$ cat src/rtl/part_74ls169.sv
// Synchronous presettable up/down binary counter with active-low ripple carry (74LS169).
// Latency: one CLK from load/enable sampling to Q; RCO_N is combinational from ENT_N, U_D, Q.
// No backpressure: ENP_N/ENT_N gate counting; LS169_SYNC_CLEAR_EN adds synchronous clear CLR_N.
`default_nettype none

module part_74ls169 #(
    parameter int WIDTH = 4
) (
    input  logic             CLK,
    input  logic             RESET,
    input  logic             LOAD_N,
    input  logic             ENP_N,
    input  logic             ENT_N,
    input  logic             U_D,
`ifdef LS169_SYNC_CLEAR_EN
    input  logic             CLR_N,
`endif
    input  logic [WIDTH-1:0] D,
    output logic [WIDTH-1:0] Q,
    output logic             RCO_N
);

    logic             cnt_en;
    logic [WIDTH-1:0] cnt_nxt;
    logic [WIDTH-1:0] q_nxt;
    logic             at_term;

    assign cnt_en  = ~ENP_N & ~ENT_N;
    assign cnt_nxt = U_D ? (Q + 1'b1) : (Q - 1'b1);

    // Ternaries rather than if/else so an X on a control input merges into Q in simulation.
`ifdef LS169_SYNC_CLEAR_EN
    assign q_nxt = !CLR_N ? '0 : (!LOAD_N ? D : (cnt_en ? cnt_nxt : Q));
`else
    assign q_nxt = !LOAD_N ? D : (cnt_en ? cnt_nxt : Q);
`endif

    always_ff @(posedge CLK or posedge RESET) begin
        if (RESET)
            Q <= '0;
        else
            Q <= q_nxt;
    end

    // Terminal value depends on direction: all-ones counting up, zero counting down.
    assign at_term = U_D ? (&Q) : ~(|Q);
    assign RCO_N   = ~(~ENT_N & at_term);

endmodule

`default_nettype wire

$ cat config.mk
export PLATFORM = ihp-sg13g2
export DESIGN_NAME = part_74ls169
export DESIGN_NICKNAME = d
export VERILOG_FILES = /design/src/rtl/part_74ls169.sv
export SDC_FILE = /design/constraint.sdc
export NUM_CORES = 1
export LEC_CHECK = 0
export BUFFER_PORTS_ARGS = -buffer_cell sg13g2_buf_2
export CORE_AREA = 18 18 81 84
export CTS_CLUSTER_SIZE = 5
export DETAILED_ROUTE_END_ITERATION = 10
export DIE_AREA = 0 0 99 102
export PLACE_DENSITY = 0.4
export RECOVER_POWER = 25
export REMOVE_ABC_BUFFERS = 1
export SLEW_MARGIN = 10
export SYNTH_ARGS = -nofsm -noshare
export SYNTH_HDL_FRONTEND = slang
export SYNTH_SLANG_ARGS = --single-unit
$ cat constraint.sdc
create_clock -name CLK -period 1.1 [get_ports CLK]
set_input_delay 0.22 -clock CLK [delete_from_list [all_inputs] [get_ports CLK]]
set_output_delay 0.22 -clock CLK [all_outputs]
set_load 0.02 [all_outputs]
-- After elaboration in Yosys (flattened, before gate mapping)
Cells that the tools add are included.
- bits in registers: 4
- add/subtract/negate cells: 2
- eq/ne operators: 1
- multiplexer cells: 4
- bitwise gates (word level): 6
- reductions and logical operators: 2
- operators with widths (kind ; count):
    2-to-1 mux 4 bit ; 3
    adder 4 x 1 -> 4 bit (second input constant) ; 1
    NOT 1 bit ; 4
    AND reduction 4 bit ; 1
    OR reduction 4 bit ; 1
    subtractor 4 x 1 -> 4 bit (second input constant) ; 1
    bitwise AND 1 bit ; 2
    != test 2 x 1 -> 1 bit (second input constant) ; 1
    2-to-1 mux 1 bit ; 1

-- Logic depth before layout (Yosys ltp)
Gate-level depths: netlist (run 1).
- depth in word-level cells: 5
- mapped depth: 4
- mapped depth without buffers: 4

-- Least setup slack after synthesis (run 1)
Ideal clock, no wire load.
- path kind: reg2out
- from: register Q[0]
- to: output port RCO_N
- arrival: 0.711 ns
- data required time: 0.880 ns
- slack: 0.169 ns
- cell stages (with the launch flop): 4
- buffers on the path: 0
- cells stage by stage: dfrbpq_1 -> and4_1 -> mux2_2 -> nand2b_1
- word-level cells in the longest chain between the ends: 5
- RTL lines (item ; RTL line ; text):
    start: declaration ; 19 ; output logic [WIDTH-1:0] Q,
    start signal: assignment ; 42 ; Q <= q_nxt;
    OR reduction 4 bit ; 46 ; assign at_term = U_D ? (&Q) : ~(|Q);
    NOT 1 bit ; 46 ;
    2-to-1 mux 1 bit (*) ; 46 ;
    bitwise AND 1 bit (*) ; 47 ; assign RCO_N = ~(~ENT_N & at_term);
    NOT 1 bit (*) ; 47 ;
    end: declaration ; 20 ; output logic RCO_N
Mark *: on every way between the ends. The rest lies on a longest branch, timed or not.

-- Worst setup path in the final report (run 1)
- from: register Q[2]
- to: output port RCO_N
Same word-level chain as after synthesis.

==> impl_metrics.py, run 1 <==
metrics = {
    "drt": {
        "wl_per_cell_um": 24.6,
        "first_iter_violations": 23,
        "wl_metal3_um": 657,
        "via_per_inst": 5.39,
        "routed_wl_um": 1130,
        "dr_total_vias": 248,
        "drc": 0,
        "first_pass_iters": 2,
        "wl_metal2_um": 472,
        "top_layer_used": "Metal3",
        "ant_nets": 0,
        "metal4_length_um": 0,
    },
    "global_route": {
        "grt_usage_pct": 1.81,
        "grt_max_degree": 9,
        "grt_pass1_vias": 299,
        "antenna_found_initial": 0,
        "grt_pass1_wl_um": 1800,
        "grt_overflow": 0,
    },
    "die": {
        "io_pins": 15,
        "dieArea_mm2": 0.0101,
        "die_h_um": 102,
        "start_util_pct": 11.5,
        "core_area_mm2": 0.00401,
        "row_count": 17,
        "tap_cells": 0,
        "die_x_um": 99,
    },
    "clock_network": {
        "clk_path_buf_depth": 2,
        "cts.root.buffer_cell": "buf_2",
        "cts_made_buffers": 3,
        "cts_tree": "done",
        "hold_buffers": 0,
        "cts-htree-levels": 1,
        "path_clk_slew_ns": 0.03,
        "post_cts_resized": 0,
        "cts.sinks": 4,
        "cts_setup_buffers": 0,
        "insertion_delay_ns": 0.14,
    },
    "critical_path": {
        "crit_path_start_kind": "flip-flop",
        "crit_type": "reg2out",
        "r2r_end": "Q[2]",
        "cp_max_fo": 4,
        "cp_data_required_time_ns": 0.88,
        "crit_start": "Q[2]",
        "timing.rr.start": "Q[0]",
        "arrival_ns": 0.80,
        "reg2regPathDepth": 5,
        "critical_path.endpoint": "RCO_N",
        "end_kind": "primary output",
        "r2r_setup_slack_ns": 0.22,
    },
    "logic_synthesis": {
        "ys_top_cells_by_count": "a21oi_1 (4), dfrbpq_1 (4), nor2_1 (4)",
        "yosys-top-cells-area": "dfrbpq_1 (42%), xor2_1 (9.4%), a21oi_1 (7.8%), nor2_1 (6.3%), xnor2_1 (6.3%)",
        "syn_area_um2": 463,
        "synth_top_area_share_pct": 42.4,
        "synth_area_per_cell_um2": 16.5,
        "ys_seq_area_share_pct": 42.4,
        "ys_types": 15,
        "ys_ff_latch": 4,
        "synth_warnings": 1,
        "yosysTopAreaCell": "dfrbpq_1",
        "synth-main-ff-cell": "dfrbpq_1",
        "synth_cells": 28,
    },
    "timing": {
        "relSlewSlack_pct": 95.0,
        "slew_viol_final": 0,
        "finalCriticalPeriod_ns": 1.02,
        "rsz0062_at_grt": "no",
        "setup-tns-final_ns": 0,
        "hold_violations": 0,
        "finalSetupViolations": 0,
        "fin_crit_sh_pct": 93.1,
        "finClkSkew_ns": 0.000680,
        "fmax_mhz": 977,
        "drv_fanout": 0,
        "tightest_slew_ns": 0.126,
    },
    "layout": {
        "drive_above_1_share_pct": 45.7,
        "area_delta_synth_final_pct": 35.3,
        "fin_cells": 46,
        "largest_register": "Q",
        "reg_top3": "Q (4)",
        "final_nets": 58,
        "largest_reg_flops": 4,
        "fillCellCount": 309,
        "n_antenna_cell": 0,
    },
    "power": {
        "p_per_area_mw_per_mm2": 632,
        "leakage_nw": 211,
        "ir_drop_mv": 1.83,
    },
    "min_path": {
        "min-delay-path-class": "in2reg",
        "holdPathStages": 3,
    },
    "place": {
        "routabilityCongestion": 0.476,
        "portBuffers": 14,
        "dp.cells": 43,
    },
    "status": {
        "status": "finished clean",
    },
    "job": {
        "drv_cap": 0,
    },
}
## layer usage
layer / track usage (%) / vias up
Metal3: 3.42 / 0
Metal1: - / 136
Metal5: 0 / -
Metal4: 0 / 0
Metal2: 3.86 / 112
## stage by stage
step | total power, mW | instance area [um2] | setup slack [ns] | hold WS (ns) | utilization [%]
floorplan | 0.269 | 463 | 0.169 | 0.292 | -
global placement | 0.308 | 597 | 0.139 | 0.397 | 14.9
detailed placement | 0.309 | 597 | 0.129 | 0.386 | 14.9
CTS | 0.401 | 624 | 0.0332 | 0.253 | 15.6
global route | 0.417 | 626 | 0.00459 | 0.274 | 15.6
finish | 0.396 | 626 | 0.0760 | 0.256 | 15.6
## where the power goes
part / switching, mW / internal (mW)
combinational: 0.0406 / 0.0400
clock: 0.0366 / 0.0531
sequential: 0.0125 / 0.213
total: 0.0897 / 0.306
## worst max-delay path, cell delays in order (launching register included)
cell and delay [ns]:
dfrbpq_1 0.22, and4_1 0.19, mux2_2 0.11, nand2b_1 0.05, buf_2 0.10
## worst min-delay path by stage
stage          startpoint  endpoint
3_5_place_dp         Q[3]      Q[3]
3_3_place_gp         D[1]      Q[1]
6_report             D[0]      Q[0]
5_1_grt              D[0]      Q[0]
2_1_floorplan      LOAD_N      Q[0]
4_1_cts              D[1]      Q[1]
## layout by cell type, fill, tap and decap left out, drive strengths merged, types with 2 or more instances in the layout
master / n
a21oi: 4
buf: 18
dfrbpq: 4
nor2: 5
o21ai: 2
xnor2: 2
xor2: 3
## cells by family (layout without fill, tap and decap cells)
| logic type | after synthesis | count (layout) | synth area share [%] |
|---|---|---|---|
| AND/OR/NAND/NOR | 11 | 11 | 24.7 |
| AO/OA/AOI/OAI | 6 | 6 | 11.8 |
| XOR/XNOR | 5 | 5 | 15.7 |
| flip-flops | 4 | 4 | 42.4 |
| multiplexers | 1 | 1 | 4.31 |
| buffers and inverters | 1 | 19 | 1.18 |
## final cells by class
| class | instances | area (um2) | share of cell area [%] |
|---|---|---|---|
| multi-input cells | 23 | 261 | 41.7 |
| repair buffers | 15 | 134 | 21.4 |
| flip-flops and latches | 4 | 198 | 31.6 |
| inverters | 1 | 5.44 | 0.870 |
| clock buffers | 3 | 27.2 | 4.35 |
Note: power is estimated with default switching activity, not from simulation.
==> run 2: changes to the inputs <==
- GPL_TIMING_DRIVEN: default -> 0
==> run 2 against run 1 <==
Net effect:
- register-to-register slack better by 0.02 ns
- largest power group unchanged
- sequential share of layout area up 0.20 points
- final cell count unchanged
- highest routed layer unchanged
- clock power down 3.0%
- power down 0.65%
- sequential power up 3%
- critical endpoint unchanged
- die area unchanged
- worst setup slack worse by 0.0052 ns
- first-iteration DRC count down 48%
- clock skew up 0.00051 ns
- global-route usage down 0.094 points
- critical path type unchanged
- clock-buffer cell count unchanged
- largest cell class unchanged
==> impl_metrics.py, run 2 (same netlist as run 1, synthesis figures left out) <==
metrics = {
    "critical_path": {
        "critPathTopFamily": "simple AND/OR/NAND/NOR gates",
        "crit_path_start_kind": "flip-flop",
        "worst_path_max_delay_cell": "dfrbpq_2",
        "cp_num_buf_inv": 1,
        "end_kind": "primary output",
        "max_stage_delay_ns": 0.23,
        "cp_data_required_time_ns": 0.88,
        "arrival_ns": 0.81,
        "crit_chain": "and4_1, mux2_2, nand2b_1, buf_2",
        "crit_type": "reg2out",
        "cp_max_fo": 7,
    },
    "layout": {
        "n_antenna_cell": 0,
        "area_delta_synth_final_pct": 35.7,
        "largest_reg_flops": 4,
        "drive_above_1_share_pct": 47.8,
        "final_nets": 58,
        "layout_common_cells": "buf_2 (17), nor2_1 (4), a21oi_1 (4)",
        "reg_top3": "Q (4)",
        "fin_util_pct": 15.7,
        "layout_commonest_cell": "buf_2",
        "largest_register": "Q",
    },
    "clock_network": {
        "cts_made_buffers": 3,
        "insertion_delay_ns": 0.13,
        "path_clk_slew_ns": 0.03,
        "cts-htree-levels": 1,
        "cts_tree": "done",
        "cts.root.buffer_cell": "buf_2",
        "cts.sinks": 4,
        "clk_path_buf_depth": 2,
    },
    "drt": {
        "first_iter_violations": 12,
        "wl_per_cell_um": 23.4,
        "via_per_inst": 5.17,
        "wl_metal3_um": 598,
        "first_pass_iters": 3,
        "wl_metal2_um": 479,
        "ant_nets": 0,
        "routed_wl_um": 1080,
        "drc": 0,
        "dr_total_vias": 238,
        "metal4_length_um": 0,
    },
    "global_route": {
        "grt_max_degree": 9,
        "grt_overflow": 0,
        "grt_pass1_vias": 260,
        "grt_pass1_wl_um": 1680,
        "antenna_found_initial": 0,
        "grt_usage_pct": 1.72,
    },
    "die": {
        "io_pins": 15,
        "die_x_um": 99,
        "start_util_pct": 11.5,
        "core_area_mm2": 0.00401,
        "row_count": 17,
        "die_h_um": 102,
        "dieArea_mm2": 0.0101,
        "tap_cells": 0,
    },
    "timing": {
        "hold_violations": 0,
        "finalCriticalPeriod_ns": 1.03,
        "finClkSkew_ns": 0.00119,
        "tightest_slew_ns": 0.122,
        "rsz0062_at_grt": "no",
        "setup-tns-final_ns": 0,
        "relSlewSlack_pct": 95.1,
        "slew_viol_final": 0,
        "finalSetupViolations": 0,
        "drv_fanout": 0,
        "fin_crit_sh_pct": 93.6,
        "fmax_mhz": 972,
    },
    "min_path": {
        "min-delay-path-class": "in2reg",
    },
    "job": {
        "drv_cap": 0,
    },
    "place": {
        "portBuffers": 14,
        "routabilityCongestion": 0.476,
    },
    "power": {
        "finalPower_uw": 393,
        "ir_drop_mv": 2.56,
        "p_per_area_mw_per_mm2": 626,
        "leakage_nw": 212,
    },
    "status": {
        "status": "finished clean",
    },
}
-- run 2: changes by cell type in the layout (fill, tap and decap cells not counted) --
cell / delta
dfrbpq_2: +1
dfrbpq_1: -1
-- run 2: timing repair --
item | 4_1_cts | 5_1_grt
gates resized for setup | 0 | 2
endpoints found under the setup margin | 0 | 1
setup buffers | 0 | 1
hold buffers | 0 | 0
-- run 2: layer usage --
metal	GRT usage (%)	share of wire, %	vias up
Metal5	0	0	-
Metal4	0	0	0
Metal3	3.20	55	0
Metal2	3.71	44	102
Metal1	-	-	136
-- run 2: worst min-delay path, cell delays in order --
cell,delay (ns)
buf_2,0.05
nor2_1,0.03
a21oi_1,0.03
-- run 2: area by class of cell --
class / instances / area (um2)
Clock buffer: 3 / 27.2
Fill cell: 301 / 3380
Inverter: 1 / 5.44
Multi-Input combinational cell: 23 / 261
Sequential cell: 4 / 200
Timing Repair Buffer: 15 / 134
-- run 2: worst paths after layout --
path | startpoint | end | slack [ns] | cells past startpoint
max reg2reg | Q[2] | Q[3] | 0.24 | 5
min reg2reg | Q[3] | Q[3] | 0.40 | 2
min in group asynchronous | RESET | Q[0] | 0.35 | 2
max | Q[0] | RCO_N | 0.07 | 4
max in group asynchronous | RESET | Q[2] | 0.73 | 2
min | D[3] | Q[3] | 0.26 | 3
-- run 2: where the power goes --
group	total, mW	internal, mW	switching, mW
Sequential	0.231	0.214	0.0167
Clock	0.0872	0.0531	0.0339
Combinational	0.0751	0.0390	0.0361
Total	0.393	0.306	0.0867
-- run 2: stage by stage --
step	instance area [um2]	worst slack (ns)	hold slack (ns)	cells
6_report	628	0.0708	0.258	46
5_1_grt	628	0.00597	0.250	46
4_1_cts	617	0.000147	0.252	45
3_5_place_dp	590	0.133	0.396	42
3_3_place_gp	590	0.134	0.395	42
2_1_floorplan	463	0.169	0.292	28
==> run 3: changes to the inputs <==
- ABC_AREA: default -> 1
- PLACE_DENSITY: 0.4 -> 0.42
==> run 3 against run 2 <==
Net effect:
- synthesized cell count is 50% higher
- power up 9.0%
- highest routed layer unchanged
- non-clock buffer count unchanged
- clock power rose by 0.5%
- fmax decreased by 1.6%
==> impl_metrics.py, run 3 <==
metrics = {
    "status": {
        "status": "finished clean",
    },
    "drt": {
        "first_iter_violations": 9,
        "metal4_length_um": 0,
        "ant_nets": 0,
        "first_pass_iters": 4,
        "dr_total_vias": 327,
        "drc": 0,
        "wl_metal2_um": 728,
        "wl_metal3_um": 632,
        "routed_wl_um": 1360,
        "wl_per_cell_um": 22.7,
        "via_per_inst": 5.45,
    },
    "clock_network": {
        "insertion_delay_ns": 0.13,
        "cts_setup_buffers": 0,
        "clk_path_buf_depth": 2,
        "cts.root.buffer_cell": "buf_2",
        "post_cts_resized": 1,
        "hold_buffers": 0,
        "cts-htree-levels": 1,
        "cts.sinks": 4,
        "path_clk_slew_ns": 0.03,
        "cts_tree": "done",
        "cts_made_buffers": 3,
    },
    "global_route": {
        "grt_max_degree": 9,
        "grt_usage_pct": 2.07,
        "antenna_found_initial": 0,
        "grt_pass1_wl_um": 2120,
        "grt_overflow": 0,
        "grt_pass1_vias": 355,
    },
    "min_path": {
        "holdPathStages": 3,
        "min-delay-path-class": "in2reg",
        "hold_start": "D[0]",
    },
    "layout": {
        "fillCellCount": 304,
        "fin_cells": 60,
        "regArea_um2": 196,
        "drive_above_1_share_pct": 31.7,
        "final_nets": 72,
        "largest_register": "Q",
        "fin_util_pct": 18.0,
        "reg_top3": "Q (4)",
        "layout_commonest_cell": "buf_2",
        "n_antenna_cell": 0,
        "area_delta_synth_final_pct": 34.5,
        "multi_input_area_um2": 316,
        "layout_common_cells": "buf_2 (17), inv_1 (6), nand2_1 (5)",
        "largest_reg_flops": 4,
        "final_cell_area_um2": 722,
    },
    "logic_synthesis": {
        "syn_area_um2": 537,
        "synth.most_common_cell": "inv_1",
        "yosys-top-cells-area": "dfrbpq_1 (36%), a22oi_1 (8.1%), nand2_1 (6.8%), o21ai_1 (6.8%), inv_1 (6.1%)",
        "synth_warnings": 1,
        "synth_cells": 42,
        "ys_types": 16,
        "synth_top_area_share_pct": 36.5,
        "synth-main-ff-cell": "dfrbpq_1",
        "yosysTopAreaCell": "dfrbpq_1",
        "ys_seq_area_share_pct": 36.5,
        "ys_top_cells_by_count": "inv_1 (6), nand2_1 (5), a22oi_1 (4), dfrbpq_1 (4), o21ai_1 (4)",
        "ys_ff_latch": 4,
        "synth_area_per_cell_um2": 12.8,
    },
    "timing": {
        "fin_crit_sh_pct": 95.1,
        "fin_hold_ws_ns": 0.297,
        "fmax_mhz": 956,
        "hold_violations": 0,
        "finClkSkew_ns": 0.000412,
        "relSlewSlack_pct": 92.1,
        "finalSetupViolations": 0,
        "worst_slack_ns": 0.0538,
        "finalCriticalPeriod_ns": 1.05,
        "slew_viol_final": 0,
        "rsz0062_at_grt": "no",
        "tightest_slew_ns": 0.197,
        "drv_fanout": 0,
        "setup-tns-final_ns": 0,
    },
    "die": {
        "die_h_um": 102,
        "row_count": 17,
        "core_area_mm2": 0.00401,
        "start_util_pct": 13.4,
        "dieArea_mm2": 0.0101,
        "tap_cells": 0,
        "io_pins": 15,
        "die_x_um": 99,
    },
    "critical_path": {
        "crit_start": "Q[0]",
        "reg2regPathDepth": 6,
        "cp_max_fo": 8,
        "crit_type": "reg2out",
        "timing.rr.start": "Q[1]",
        "cp_data_required_time_ns": 0.88,
        "arrival_ns": 0.83,
        "end_kind": "primary output",
        "crit_path_start_kind": "flip-flop",
    },
    "place": {
        "dpl.hpwl_um": 1100,
        "portBuffers": 14,
        "place_ws_ns": 0.117,
        "dp.cells": 57,
        "dpl_cell_area_um2": 671,
        "routabilityCongestion": 0.511,
    },
    "power": {
        "leakage_nw": 206,
        "finalPower_uw": 429,
        "p_per_area_mw_per_mm2": 593,
        "ir_drop_mv": 2.42,
    },
    "job": {
        "drv_cap": 0,
    },
}
[run 3: changes by cell type after synthesis, moves of 3 or more]
cell / change
nand2_1: +4
nand3_1: +3
inv_1: +5
a22oi_1: +4
[run 3: report_power, final]
group          switching [mW]  internal, mW
combinational          0.0569        0.0519
sequential             0.0170         0.215
clock                  0.0343        0.0531
total                   0.108         0.320
[run 3: per-layer routing]
metal / global-route usage [%] / part of all wire, %
Metal5: 0 / 0
Metal3: 3.27 / 46
Metal4: 0 / 0
Metal2: 5.17 / 54
[run 3: worst paths after layout]
| kind | end | slack (ns) |
|---|---|---|
| max | RCO_N | 0.05 |
| min | Q[0] | 0.30 |
| max reg2reg | Q[3] | 0.19 |
| min reg2reg | Q[0] | 0.38 |
| max in group asynchronous | Q[0] | 0.71 |
| min in group asynchronous | Q[3] | 0.36 |
[run 3: layout make-up]
| cell class | instances | share of cell area (%) |
|---|---|---|
| clock buffers | 3 | 3.77 |
| multi-input cells | 32 | 43.7 |
| flip-flops and latches | 4 | 27.1 |
| repair buffers | 15 | 20.9 |
| inverters | 6 | 4.52 |
[run 3: cell families (layout without fill, tap and decap cells)]
| group | after synthesis | after routing | share of synthesized area, % |
|---|---|---|---|
| AO/OA/AOI/OAI | 11 | 11 | 20.6 |
| buffers and inverters | 6 | 24 | 6.08 |
| XOR/XNOR | 3 | 3 | 8.11 |
| AND/OR/NAND/NOR | 18 | 18 | 28.7 |
| flip-flops | 4 | 4 | 36.5 |
[run 3: worst max-delay path, stage by stage (launching register included)]
cell      delay, ns
dfrbpq_1       0.19
buf_8          0.09
nand4_1        0.10
nand2b_1       0.10
a21o_1         0.11
buf_2          0.09
